==> src/rtl/instr_encoder.sv <==
// instr_encoder: packs MIPS R/I/J fields into 32-bit instruction words and
// streams them into instruction memory at consecutive word addresses.
// Acts as the program loader ahead of the core.
module instr_encoder #(
    parameter int ADDR_W    = 8,
    parameter int BASE_ADDR = 0,
    parameter int DEPTH     = 256
) (
    input  logic              clk,
    input  logic              rst_n,
    input  logic              start,
    input  logic              in_valid,
    output logic              in_ready,
    input  logic [1:0]        fmt,
    input  logic [5:0]        op,
    input  logic [4:0]        rs,
    input  logic [4:0]        rt,
    input  logic [4:0]        rd,
    input  logic [4:0]        sh,
    input  logic [5:0]        fn,
    input  logic [15:0]       imm,
    input  logic [25:0]       target,
    input  logic              last,
    output logic              mem_we,
    output logic [ADDR_W-1:0] mem_addr,
    output logic [31:0]       mem_wdata,
    output logic              busy,
    output logic              done,
    output logic [ADDR_W:0]   count,
    output logic              err_fmt,
    output logic              ovf
);

    localparam logic [ADDR_W-1:0] BASE_C  = ADDR_W'(BASE_ADDR);
    localparam logic [ADDR_W:0]   DEPTH_C = (ADDR_W+1)'(DEPTH);

    localparam logic [1:0] FMT_R   = 2'b00;
    localparam logic [1:0] FMT_I   = 2'b01;
    localparam logic [1:0] FMT_J   = 2'b10;

    typedef enum logic [1:0] {
        IDLE = 2'b00,
        LOAD = 2'b01,
        FIN  = 2'b10
    } state_t;

    state_t              state_reg;
    logic [ADDR_W-1:0]   addr_reg;
    logic [31:0]         word_next;
    logic [ADDR_W:0]     count_next;
    logic                accept;
    logic                fmt_bad;

    // Start always wins over a bundle presented in the same cycle.
    assign in_ready   = (state_reg == LOAD) && (count < DEPTH_C) && !start;
    assign accept     = in_valid && in_ready;
    assign fmt_bad    = (fmt == 2'b11);
    assign count_next = count + 1'b1;
    assign busy       = (state_reg != IDLE);
    assign done       = (state_reg == FIN);

    // Field packing; fields not used by the selected format are ignored.
    always_comb begin
        word_next = 32'd0;
        case (fmt)
            FMT_R:   word_next = {op, rs, rt, rd, sh, fn};
            FMT_I:   word_next = {op, rs, rt, imm};
            FMT_J:   word_next = {op, target};
            default: word_next = 32'd0;
        endcase
    end

    // Session FSM, address/count tracking and the registered IMEM write port.
    always_ff @(posedge clk or negedge rst_n) begin
        if (!rst_n) begin
            state_reg <= IDLE;
            addr_reg  <= BASE_C;
            count     <= '0;
            err_fmt   <= 1'b0;
            ovf       <= 1'b0;
            mem_we    <= 1'b0;
            mem_addr  <= '0;
            mem_wdata <= 32'd0;
        end else begin
            mem_we <= 1'b0;
            if (start) begin
                // Begin or abort-and-restart; a write registered last cycle
                // is already on the port and simply completes.
                state_reg <= LOAD;
                addr_reg  <= BASE_C;
                count     <= '0;
                err_fmt   <= 1'b0;
                ovf       <= 1'b0;
            end else begin
                case (state_reg)
                    LOAD: begin
                        if (accept) begin
                            if (fmt_bad) begin
                                // Illegal bundle is consumed without a write.
                                err_fmt <= 1'b1;
                                if (last) begin
                                    state_reg <= FIN;
                                end
                            end else begin
                                mem_we    <= 1'b1;
                                mem_addr  <= addr_reg;
                                mem_wdata <= word_next;
                                addr_reg  <= addr_reg + 1'b1;
                                count     <= count_next;
                                if (last) begin
                                    state_reg <= FIN;
                                end else if (count_next == DEPTH_C) begin
                                    ovf       <= 1'b1;
                                    state_reg <= FIN;
                                end
                            end
                        end
                    end
                    FIN:     state_reg <= IDLE;
                    default: state_reg <= state_reg;
                endcase
            end
        end
    end

endmodule
==> config.mk <==
export PLATFORM = asap7
export DESIGN_NAME = instr_encoder
export DESIGN_NICKNAME = d
export VERILOG_FILES = /design/src/rtl/instr_encoder.sv
export SDC_FILE = /design/constraint.sdc
export NUM_CORES = 1
export LEC_CHECK = 0
export BUFFER_PORTS_ARGS = -buffer_cell BUFx4_ASAP7_75t_R
export CAP_MARGIN = 15
export CELL_PAD_IN_SITES_DETAIL_PLACEMENT = 1
export CELL_PAD_IN_SITES_GLOBAL_PLACEMENT = 1
export CORE_MARGIN = 0.5
export CORE_UTILIZATION = 39
export CORNER = BC
export DETAILED_ROUTE_END_ITERATION = 10
export PLACE_DENSITY_LB_ADDON = 0.1
export SLEW_MARGIN = 20
export SYNTH_ARGS = -nofsm -noshare
export SYNTH_HDL_FRONTEND = slang
export SYNTH_SLANG_ARGS = --single-unit
==> constraint.sdc <==
# times in ps, capacitances in fF
create_clock -name clk -period 239 [get_ports clk]
set_input_delay 11.95 -clock clk [delete_from_list [all_inputs] [get_ports clk]]
set_output_delay 11.95 -clock clk [all_outputs]
set_load 2 [all_outputs]
Word-level counts from Yosys, hierarchy flattened:

Index checks and enable logic that the tools add are counted.

* add/sub/neg operators: 2
* multiply operators: 0
* div/mod/pow operators: 0
* magnitude comparators: 1
* eq/ne operators: 11
* shift operators: 0
* muxes and demuxes: 30
* bitwise gates (word level): 2
* reductions and logical operators: 16

Operators with widths (count)
* $pmux W32 S3: 1
* $mux W9: 4
* $mux W8: 4
* $mux W1: 14
* $mux W2: 6
* $reduce_bool A2 Y1: 5
* $add A9 B1 Y9 const B: 1
* $eq A9 B9 Y1 const B: 1
* $lt A9 B9 Y1 const B: 1
* $add A8 B1 Y8 const B: 1
* $reduce_and A4 Y1: 2
* $eq A2 B2 Y1 const B: 3
* $reduce_and A3 Y1: 2
* $reduce_and A5 Y1: 1
* $eq A2 B1 Y1 const B: 2
* $ne A2 B2 Y1 const B: 2
* $ne A4 B3 Y1 const B: 1
* $ne A4 B4 Y1 const B: 1
* $pmux W2 S2: 1
* $logic_and A1 B1 Y1: 3
* $ne A3 B3 Y1 const B: 1
* $reduce_bool A3 Y1: 1
* $logic_not A2 Y1: 1
* $not A1 Y1: 2
* $logic_not A1 Y1: 1

* register bits: 62
* latch bits: 0
* bits in writable memories: 0
* ROM bits: 0
* word-level logic and storage cells: 70
* memories kept: 0

Logic depth before layout (Yosys ltp):

Gate-level depths: netlist of run 1.

* word-level depth: 8
* mapped depth: 8
* depth with buffers taken out: 5

Worst setup path before layout of run 1:

OpenSTA, ideal clock, no wires.

* kind: register to register
* start: register state_reg[0]
* end: register ovf
* arrival: 171.5 ps
* data required time: 224.1 ps
* path slack: 52.6 ps
* stages on the path, launching flop included: 7
* path buffers: 1
* period minus slack after synthesis: 186.4 ps
* cell sequence: DFFASRHQNx1 > OR2x2 > OR4x1 > INVx2 > BUFx6f > AND4x1 > AO32x1

* word-level cells in the longest chain between the ends: 6
* elaborated cells on any way between the ends: 7
* classes of those cells: eq/ne: 1; reduce/logical: 6

RTL lines
* start: declaration: line 47 `state_t state_reg;`
* start signal: assignment: line 120 `default: state_reg <= state_reg;`
* $eq A2 B1 Y1 (*): line 55, 95
* $logic_and A1 B1 Y1 (2 in a row): line 55 `assign in_ready = (state_reg == LOAD) && (count < DEPTH_C) && !start;`
* $logic_and A1 B1 Y1: line 56 `assign accept = in_valid && in_ready;`
* $reduce_bool A2 Y1 (no line)
* $reduce_and A5 Y1 (no line) (*)
* end signal: assignment: line 80 `ovf <= 1'b0;`
* end signal: assignment: line 93 `ovf <= 1'b0;`
* end signal: assignment: line 113 `ovf <= 1'b1;`
* end: declaration: line 31 `output logic ovf`

Every way passes the cells marked *; elsewhere a longest branch is shown, timed or not.
A chain may end at the register's enable or synchronous reset.

Final worst setup path of run 1:

* start: register state_reg[0]
* end: register addr_reg[6]

* word-level cells in the longest chain between the ends: 6
* elaborated cells on any way between the ends: 7
* classes of those cells: eq/ne: 1; reduce/logical: 6

RTL lines
* $eq A2 B1 Y1 (*): line 55, 95
* $logic_and A1 B1 Y1 (2 in a row): line 55
* $logic_and A1 B1 Y1: line 56
* $reduce_bool A2 Y1 (no line)
* $reduce_and A3 Y1 (no line) (*)
* end signal: assignment: line 108 `addr_reg <= addr_reg + 1'b1;`
* end: declaration: line 48 `logic [ADDR_W-1:0] addr_reg;`

Marks and branches as above.

==> metrics.txt, run 1 <==
Sink Count=62; top flop regs=mem_wdata: 32 flops, count: 9 flops; Post-DRT Antenna Nets=0; critical path endpoint category=flip-flop; post-synthesis compound-gate area fraction=0.258; Slew Viols, Final=0; simple-gate portion of the synthesized area=0.147; Die Wd=12.0 um; CP top delay family=flip-flops; Slew headroom=0.544; CP max-delay cell=DFFASRHQNx1; total global-route track usage=0.102; status=complete, no violations; WP data required=271 ps; top post-synthesis cells by area=DFFASRHQNx1, AO21x1, AND2x2; DRC viols=0; crit-path cells=OR2x2 > OR4x1 > BUFx3 > OAI21x1 > OA211x2; Num CTS Buffers=9; sequential area share after synthesis=0.494; worst setup path start=state_reg[0]$_DFFE_PN0P_; Die Ht=12.0 um; Lkg Pwr=35.5 nW; Critical Path Max Stage Delay=56 ps; Top reg by flops=mem_wdata; Placed Instances=594; Max VDD drop=0.00734 V; WS Path Type=flip-flop to flip-flop; power per cell area=16300 mW/mm^2; synth-to-layout area growth=48.9%; # fillers=921; Final HPWL DP=809 um; root buffer cell=BUFx4; Synth async-reset ratio=1.00; Worst R2R Start=state_reg[0]$_DFFE_PN0P_; setup tns final=0 ps; M4 WL post-DR=108 um; Avg Inst Size Synth=0.142 um^2; footprint of the multi-input gates=19.6 um^2; first-pass GRT wire length=1940 um; Wirelength per Cell=1.75 um; number of distinct library cells after synthesis=28; Finish-stage setup viols=0; vias=4034; xor and xnor area share after synthesis=0.00674; WHS=0.962 ps; Final Util=0.599; Worst Tran Pin Value=146 ps; fin crit share=0.976; Max Freq=4290 MHz; M3 Routed Length=577 um; fin cells=660; fin crit period=233 ps; startpoint types=flip-flop; routability cong.=0.519; Tot Pwr=1.16 mW; Clock Pin Slew Worst Setup and Hold Paths=16 ps; vias in the first global route=4248; row cnt=40; H-tree Lvls=3; Core Area=118 um^2; Post-Route WL=1160 um; largest area contributor in the netlist=DFFASRHQNx1; 1st-iter DRT viols=114; iteration count of the initial detailed-routing pass=4; grt total ovfl=0; Buf/Inv on CP=1; flops & latches, synth=62; Max clock buf depth=2; Via density=6.11; Yosys Warn Count=1; synthesized instance count=335; RSZ-0062 raised after global routing=false; share of cells above drive strength 1=0.472; largest family of logic cells by synthesized area=compound AO/OA/AOI/OAI gates; register area=23.5 um^2; post-layout net count=656; Post-CTS Setup Bufs=0; most frequent cell after synthesis=DFFASRHQNx1; initial core utilization=0.402; die area=145 um^2; Post-synth top cells=DFFASRHQNx1, INVx1, AO21x1; largest net degree at the start of global routing=61; clk_skew=2.48 ps; Most used DFF post-synth=DFFASRHQNx1; I/O pin count=136; M2 WL=407 um; Hold Vio Cnt, Final=0; Hold WC Path Type=input pin to async pin; Adder-Cell Fraction of Synth Area=0; area of the mapped netlist=47.6 um^2; Port Buffers=135; Worst EP arrival=265 ps; Antenna diodes=0; Crit Path Max Fanout=48; CTS tree=done; Worst-Skew Late Latency=45 ps; MaxCap Viol Count=0; Largest register FFs=32; Yosys top cell area share=0.494
==> area by class of cell <==
| type | instances | area share |
|---|---|---|
| Timing Repair Buffer | 190 | 0.254 |
| Clock buffer | 15 | 0.0274 |
| Tap cell | 80 | 0.0329 |
| Inverter | 62 | 0.0385 |
| Tie cell | 62 | 0.0383 |
| Multi-Input combinational cell | 188 | 0.276 |
| Sequential cell | 62 | 0.332 |
| Clock inverter | 1 | 0.00123 |
==> layer usage <==
metal	part of all wire	global-route usage
M2	0.35	0.207
M3	0.50	0.209
M4	0.093	0.0419
M7	0	0
M5	0.054	0.0424
M6	0	0
==> kinds of logic after synthesis <==
group,after synthesis
flops,62
other cells,1
xor+xnor,2
compound gates,109
simple gates,77
buf+inv,84
==> worst paths after layout <==
kind                                              to  slack [ps]  depth (start not counted)
max                          addr_reg[6]$_DFFE_PN0P_           6                          5
min                        mem_wdata[23]$_DFFE_PN0P_           1                          3
max reg2reg                  addr_reg[6]$_DFFE_PN0P_           6                          5
min reg2reg                  mem_addr[0]$_DFFE_PN0P_          39                          1
max in group asynchronous  mem_wdata[22]$_DFFE_PN0P_         191                          4
min in group clk                count[5]$_DFFE_PN0P_           2                          4
==> layout by cell type, fill, tap and decap left out, drive strengths merged, types with 5 or more instances in the layout <==
master	n
BUF	205
OR4	5
DFFASRHQN	62
AO221	16
OA211	5
AND2	31
AO21	33
NOR2	6
AND3	9
TIEHI	62
NAND2	13
OAI21	6
OA21	24
INV	63
AO22	20
==> what timing repair did <==
action | CTS | global route
hold buffers | 50 | 0
hold endpoints to repair | 99 | 0
resized for setup | 0 | 0
==> power breakdown <==
part	internal, mW	switching [mW]	leakage (nW)
combinational	0.234	0.168	26.9
sequential	0.384	0.0222	6.92
clock	0.205	0.143	1.67
==> through the flow <==
step | cell area (um^2) | worst slack (ps)
after floorplan | 50.3 | 52.6
after global placement | 65.2 | 30.9
after detailed placement | 65.2 | 24.1
after CTS | 70.9 | 21.5
after global routing | 70.9 | 5.23
final | 70.9 | 5.64
==> worst reg2reg max path: stages (launching register included) <==
cell and delay (ps):
DFFASRHQNx1 56, OR2x2 25, OR4x1 30, BUFx3 29, OAI21x1 57, OA211x2 23
(Power assumes the default switching activity.)
==> run 2: changes to the inputs <==
--- a/config.mk
+++ b/config.mk
@@ -14,6 +14,7 @@
 export CORNER = BC
 export DETAILED_ROUTE_END_ITERATION = 10
 export PLACE_DENSITY_LB_ADDON = 0.1
+export RECOVER_POWER = 100
 export SLEW_MARGIN = 20
 export SYNTH_ARGS = -nofsm -noshare
 export SYNTH_HDL_FRONTEND = slang
==> run 2 against run 1 <==
  * Critical path type unchanged
  * Maximum frequency is essentially flat
  * Largest power group unchanged
  * Setup slack is essentially flat
  * Power about the same
  * Register-to-register slack about the same
  * Die area unchanged
  * Flip-flop and latch count stayed put
  * Clock skew unchanged
==> metrics.txt, run 2 (synthesis results as in run 1) <==
crit-path cells=OR2x2 > OR4x1 > BUFx3 > OAI21x1 > OA211x2; Wirelength per Cell=1.75 um (unchanged); largest net degree at the start of global routing=61 (unchanged); Finish-stage setup viols=0 (unchanged); Slew headroom=0.310 (-0.234); vias=4038 (+0.099%); synth-to-layout area growth=48.8% (about the same); worst setup path start=state_reg[0]$_DFFE_PN0P_; Port Buffers=135 (unchanged); Post-DRT Antenna Nets=0 (unchanged); 1st-iter DRT viols=114 (unchanged); die area=145 um^2 (unchanged); setup tns final=0 ps (unchanged); grt total ovfl=0 (unchanged); Crit Path Max Fanout=48 (unchanged); Die Wd=12.0 um (unchanged); Worst Hold Launch=start; CTS tree=done; Antenna diodes=0 (unchanged); Sink Count=62 (unchanged); Die Ht=12.0 um (unchanged); Top reg by flops=mem_wdata; Buf/Inv on CP=1 (unchanged); Core Area=118 um^2 (unchanged); Via density=6.12 (about the same); Worst R2R Start=state_reg[0]$_DFFE_PN0P_; Lkg Pwr=35.4 nW (-0.28%); status=complete, no violations; Slew Viols, Final=0 (unchanged); WS Path Type=flip-flop to flip-flop; Hold Path Stages=4; startpoint types=flip-flop; CP top delay family=flip-flops; WP data required=271 ps (about the same); iteration count of the initial detailed-routing pass=4 (unchanged); H-tree Lvls=3 (unchanged); row cnt=40 (unchanged); I/O pin count=136 (unchanged); top flop regs=mem_wdata: 32 flops, count: 9 flops; Max Freq=4280 MHz (about the same); power per cell area=16300 mW/mm^2 (about the same); commonest non-fill, non-tap cell in the layout=BUFx4; first-pass GRT wire length=1940 um (unchanged); Hold WC Path Type=input pin to flip-flop; Max clock buf depth=2 (unchanged); DRC viols=0 (unchanged); vias in the first global route=4248 (unchanged); Critical Path Stages=5 (unchanged); CP max-delay cell=DFFASRHQNx1; Clock Pin Slew Worst Setup and Hold Paths=16 ps (about the same); critical path endpoint category=flip-flop; Largest register FFs=32 (unchanged); Hold Vio Cnt, Final=0 (unchanged); clk_skew=2.48 ps (unchanged); post_cts resized=0 (unchanged); Final HPWL DP=809 um (unchanged); Max VDD drop=0.00735 V (about the same); Worst Tran Pin Value=221 ps (+74.8 ps); initial core utilization=0.402 (unchanged); Worst-Skew Late Latency=45 ps (about the same); Worst EP arrival=265 ps (about the same); MaxCap Viol Count=0 (unchanged); Critical Path Max Stage Delay=56 ps (about the same); fin crit period=233 ps (+0.0491 ps); routability cong.=0.519 (unchanged); most frequent cells in the layout=BUFx4, DFFASRHQNx1, TIEHIx1, INVx1, BUFx2; RSZ-0062 raised after global routing=false; total global-route track usage=0.102 (unchanged); fin crit share=0.977 (about the same); Final Util=0.598 (about the same); Num CTS Buffers=9 (unchanged); root buffer cell=BUFx4; post-layout net count=656 (unchanged); Reg2Reg Depth=5 (unchanged); Post-Route WL=1160 um (unchanged); share of cells above drive strength 1=0.472 (unchanged)
## run 2: cell types whose count changed in the layout (fill, tap and decap cells not counted)
cell   before  now
BUFx3       3    1
BUFx4     144  143
BUFx2      52   55
## run 2: path summary, 6_finish.rpt
| kind | endpoint | slack (ps) |
|---|---|---|
| worst min register to register | mem_addr[0]$_DFFE_PN0P_ | 39 |
| worst min-delay path | count[5]$_DFFE_PN0P_ | 2 |
| worst max-delay path | addr_reg[6]$_DFFE_PN0P_ | 6 |
| worst max register to register | addr_reg[6]$_DFFE_PN0P_ | 6 |
| max in group asynchronous | mem_wdata[22]$_DFFE_PN0P_ | 156 |
| min in group asynchronous | mem_wdata[23]$_DFFE_PN0P_ | 21 |
## run 2: repair_timing
item	in CTS	in global routing
setup buffers	0	0
hold endpoints to repair	99	0
hold buffers	50	0
## run 2: worst min-delay path: stages
cell and delay (ps):
BUFx2 10, BUFx4 19, AO21x1 12, AOI21x1 6
## run 2: where the power goes
part	switching, mW	leakage, nW	internal [mW]
Combinational	0.168	26.8	0.233
Sequential	0.0222	6.92	0.385
Clock	0.143	1.67	0.205
## run 2: per-stage QoR
stage	hold slack [ps]	cells	instance area (um^2)	total power [mW]	setup WS (ps)
floorplan	-4.95	396	50.3	0.614	52.6
global placement	35.3	594	65.2	0.796	30.9
detailed placement	35.6	594	65.2	0.798	24.1
CTS	0.0250	660	70.9	1.16	21.5
global route	0.120	660	70.8	1.20	5.23
finish	1.90	660	70.8	1.16	5.59
## run 2: layer usage
layer / GRT usage / routed length [um]
M2: 0.207 / 407
M3: 0.209 / 577
M4: 0.0419 / 108
M5: 0.0424 / 62
M6: 0 / 0
M7: 0 / 0
## run 2: final cells by class
| class | instances | area, um^2 |
|---|---|---|
| Clock buffer | 15 | 1.94 |
| Multi-Input combinational cell | 188 | 19.6 |
| Clock inverter | 1 | 0.0875 |
| Tap cell | 80 | 2.33 |
| Sequential cell | 62 | 23.5 |
| Inverter | 62 | 2.73 |
| Tie cell | 62 | 2.71 |
| Timing Repair Buffer | 190 | 17.9 |
| Fill cell | 921 | 47.6 |
==> run 3: changes to the inputs <==
--- a/config.mk
+++ b/config.mk
@@ -5,14 +5,14 @@
 export SDC_FILE = /design/constraint.sdc
 export NUM_CORES = 1
 export LEC_CHECK = 0
-export BUFFER_PORTS_ARGS = -buffer_cell BUFx4_ASAP7_75t_R
 export CAP_MARGIN = 15
 export CELL_PAD_IN_SITES_DETAIL_PLACEMENT = 1
 export CELL_PAD_IN_SITES_GLOBAL_PLACEMENT = 1
 export CORE_MARGIN = 0.5
-export CORE_UTILIZATION = 39
+export CORE_UTILIZATION = 48
 export CORNER = BC
 export DETAILED_ROUTE_END_ITERATION = 10
+export DONT_BUFFER_PORTS = 1
 export PLACE_DENSITY_LB_ADDON = 0.1
 export RECOVER_POWER = 100
 export SLEW_MARGIN = 20
==> run 3 against run 2 <==
  * The run now ends with negative hold slack unresolved
  * Clock skew up 2.5 ps
  * Flip-flop and latch count stayed put
  * Final cell count decreased by 15%
  * Maximum frequency rose by 2.2%
  * Via count down 7.1%
  * Power is 17% lower
  * Count of clock-buffer cells in the layout fell by 3
  * Hold slack worse by 2.4 ps
  * Core utilization up 2.3 points
  * First-iteration DRC count rose by 33%
  * Critical path type unchanged
  * Critical endpoint is now mem_wdata[4]$_DFFE_PN0P_
  * Largest cell class unchanged
==> metrics.txt, run 3 (synthesis results as in run 1) <==
M3 Routed Length=534 um (-7.5%); share of cells above drive strength 1=0.378 (-0.0944); M2 WL=374 um (-8.1%); die area=120 um^2 (-17%); Finish-stage setup viols=0 (unchanged); reg2reg setup slack=11 ps (+5 ps); Lkg Pwr=27.0 nW (-24%); Max clock buf depth=2 (unchanged); Die Wd=11.0 um (-9.0%); most frequent cells in the layout=BUFx2, DFFASRHQNx1, TIEHIx1, INVx1, AO21x1; 1st-iter DRT viols=152 (+33%); violated checks=negative hold slack; root buffer cell=BUFx2; RSZ-0062 raised after global routing=false; Hold Vio Cnt, Final=2 (+2); M4 WL post-DR=104 um (-3.7%); Slew headroom=0.333 (+0.0223); Die Ht=11.0 um (-9.0%); fraction of power spent switching nets=0.339 (+0.0510); iteration count of the initial detailed-routing pass=4 (unchanged); post_cts resized=0 (unchanged); WP data required=270 ps (about the same); Crit Path Max Fanout=48 (unchanged); Post-CTS Setup Bufs=0 (unchanged); I/O pin count=136 (unchanged); post-layout net count=568 (-13%); Placed Instances=452 (-24%); status=finished, violations left; Antenna diodes=0 (unchanged); total global-route track usage=0.112 (+0.0103); Worst Tran Pin Value=214 ps (-7.15 ps); synth-to-layout area growth=25.4%; Num CTS Buffers=9 (unchanged); internal power=0.636 mW (-23%); Top reg by flops=mem_wdata; largest net degree at the start of global routing=63 (+3.3%); H-tree Lvls=3 (unchanged); logic gate share of total power=0.290 (-0.057); Worst EP arrival=260 ps (-5 ps); row cnt=36 (-10%); # fillers=744 (-19%); Max VDD drop=0.00565 V (-23%); routability cong.=0.551 (+6.0%); vias=3753 (-7.1%); critical path endpoint category=flip-flop; Clock Pin Slew Worst Setup and Hold Paths=27 ps (+12 ps); power per cell area=16100 mW/mm^2 (-1.2%); Wirelength per Cell=1.91 um (+8.8%); Hold WC Path Type=input pin to async pin; Reg2Reg Depth=6 (+1); top flop regs=mem_wdata: 32 flops, count: 9 flops; fin crit share=0.956 (-0.0206); Via density=6.65 (+8.8%); Port Buffers=0 (-100%); MaxCap Viol Count=0 (unchanged); Core Area=96.1 um^2 (-19%); grt total ovfl=0 (unchanged); commonest non-fill, non-tap cell in the layout=BUFx2; startpoint types=flip-flop; clk_skew=5.02 ps (+2.54 ps); first-pass GRT wire length=1730 um (-10%); Tot Pwr=0.963 mW (-17%); WS Path Type=flip-flop to flip-flop; reported net switching power=0.326 mW (-2.0%); Slew Viols, Final=0 (unchanged); Sink Count=62 (unchanged); Post-Route WL=1080 um (-7.0%); WHS=-0.454 ps (-2.36 ps); Max Freq=4380 MHz (+2.2%); fin cells=564 (-15%); Final HPWL DP=688 um (-15%); DRC viols=0 (unchanged); sequential share of power=0.420 (+0.068); Clock power frac=0.290 (-0.011); fin crit period=228 ps (-4.92 ps); Worst-Skew Late Latency=46 ps (about the same); initial core utilization=0.495 (+0.0935); vias in the first global route=3780 (-11%); Post-DRT Antenna Nets=0 (unchanged); setup tns final=0 ps (unchanged); CTS tree=done; Largest register FFs=32 (unchanged)
==> run 3: repair_timing <==
action / in CTS / in global routing
endpoints found under the hold margin: 108 / 1
hold buffers: 95 / 1
endpoints found under the setup margin: 0 / 0
==> run 3: layer usage <==
layer | GRT usage | share of wire
M7 | 0 | 0
M6 | 0 | 0
M4 | 0.0373 | 0.097
M3 | 0.229 | 0.50
M2 | 0.239 | 0.35
M5 | 0.0455 | 0.058
==> run 3: worst max-delay path, cell delays in order, from the launching register on <==
cell         delay, ps
DFFASRHQNx1         56
NAND2x1             18
OR4x1               19
BUFx3               40
AO221x1             29
BUFx2               13
OA21x2              15
==> run 3: area by class of cell <==
type	instances	area, um^2	area share
Tie cell	62	2.71	0.0454
Tap cell	72	2.10	0.0352
Inverter	62	2.73	0.0457
Clock inverter	4	0.335	0.00562
Multi-Input combinational cell	188	19.6	0.328
Clock buffer	12	1.24	0.0208
Timing Repair Buffer	102	7.48	0.125
Sequential cell	62	23.5	0.394
==> run 3: worst paths after layout <==
| check | startpoint | endpoint |
|---|---|---|
| worst max-delay path | count[8]$_DFFE_PN0P_ | mem_wdata[4]$_DFFE_PN0P_ |
| worst min-delay path | rst_n | mem_wdata[9]$_DFFE_PN0P_ |
| worst max register to register | count[8]$_DFFE_PN0P_ | mem_wdata[4]$_DFFE_PN0P_ |
| worst min register to register | mem_addr[0]$_DFFE_PN0P_ | mem_addr[0]$_DFFE_PN0P_ |
| max in group asynchronous | rst_n | addr_reg[1]$_DFFE_PN0P_ |
| min in group clk | rd[2] | mem_wdata[13]$_DFFE_PN0P_ |
==> run 3: power groups by stage <==
| stage | logic (mW) | clock network (mW) | registers (mW) |
|---|---|---|---|
| 2_1_floorplan | 0.203 | 0 | 0.410 |
| 3_3_place_gp | 0.215 | 0 | 0.413 |
| 3_5_place_dp | 0.217 | 0 | 0.414 |
| 4_1_cts | 0.277 | 0.281 | 0.405 |
| 5_1_grt | 0.293 | 0.293 | 0.407 |
| 6_report | 0.279 | 0.279 | 0.404 |
==> run 3: stage by stage <==
step / setup WS [ps] / utilization / hold slack (ps) / cell area [um^2]
floorplan: 52.6 / - / -4.95 / 50.3
global placement: 42.6 / 0.532 / -3.97 / 51.1
detailed placement: 41.0 / 0.532 / -4.27 / 51.1
CTS: 25.9 / 0.621 / 1.06 / 59.6
global route: 7.01 / 0.621 / 0.317 / 59.7
finish: 10.5 / 0.621 / -0.454 / 59.7
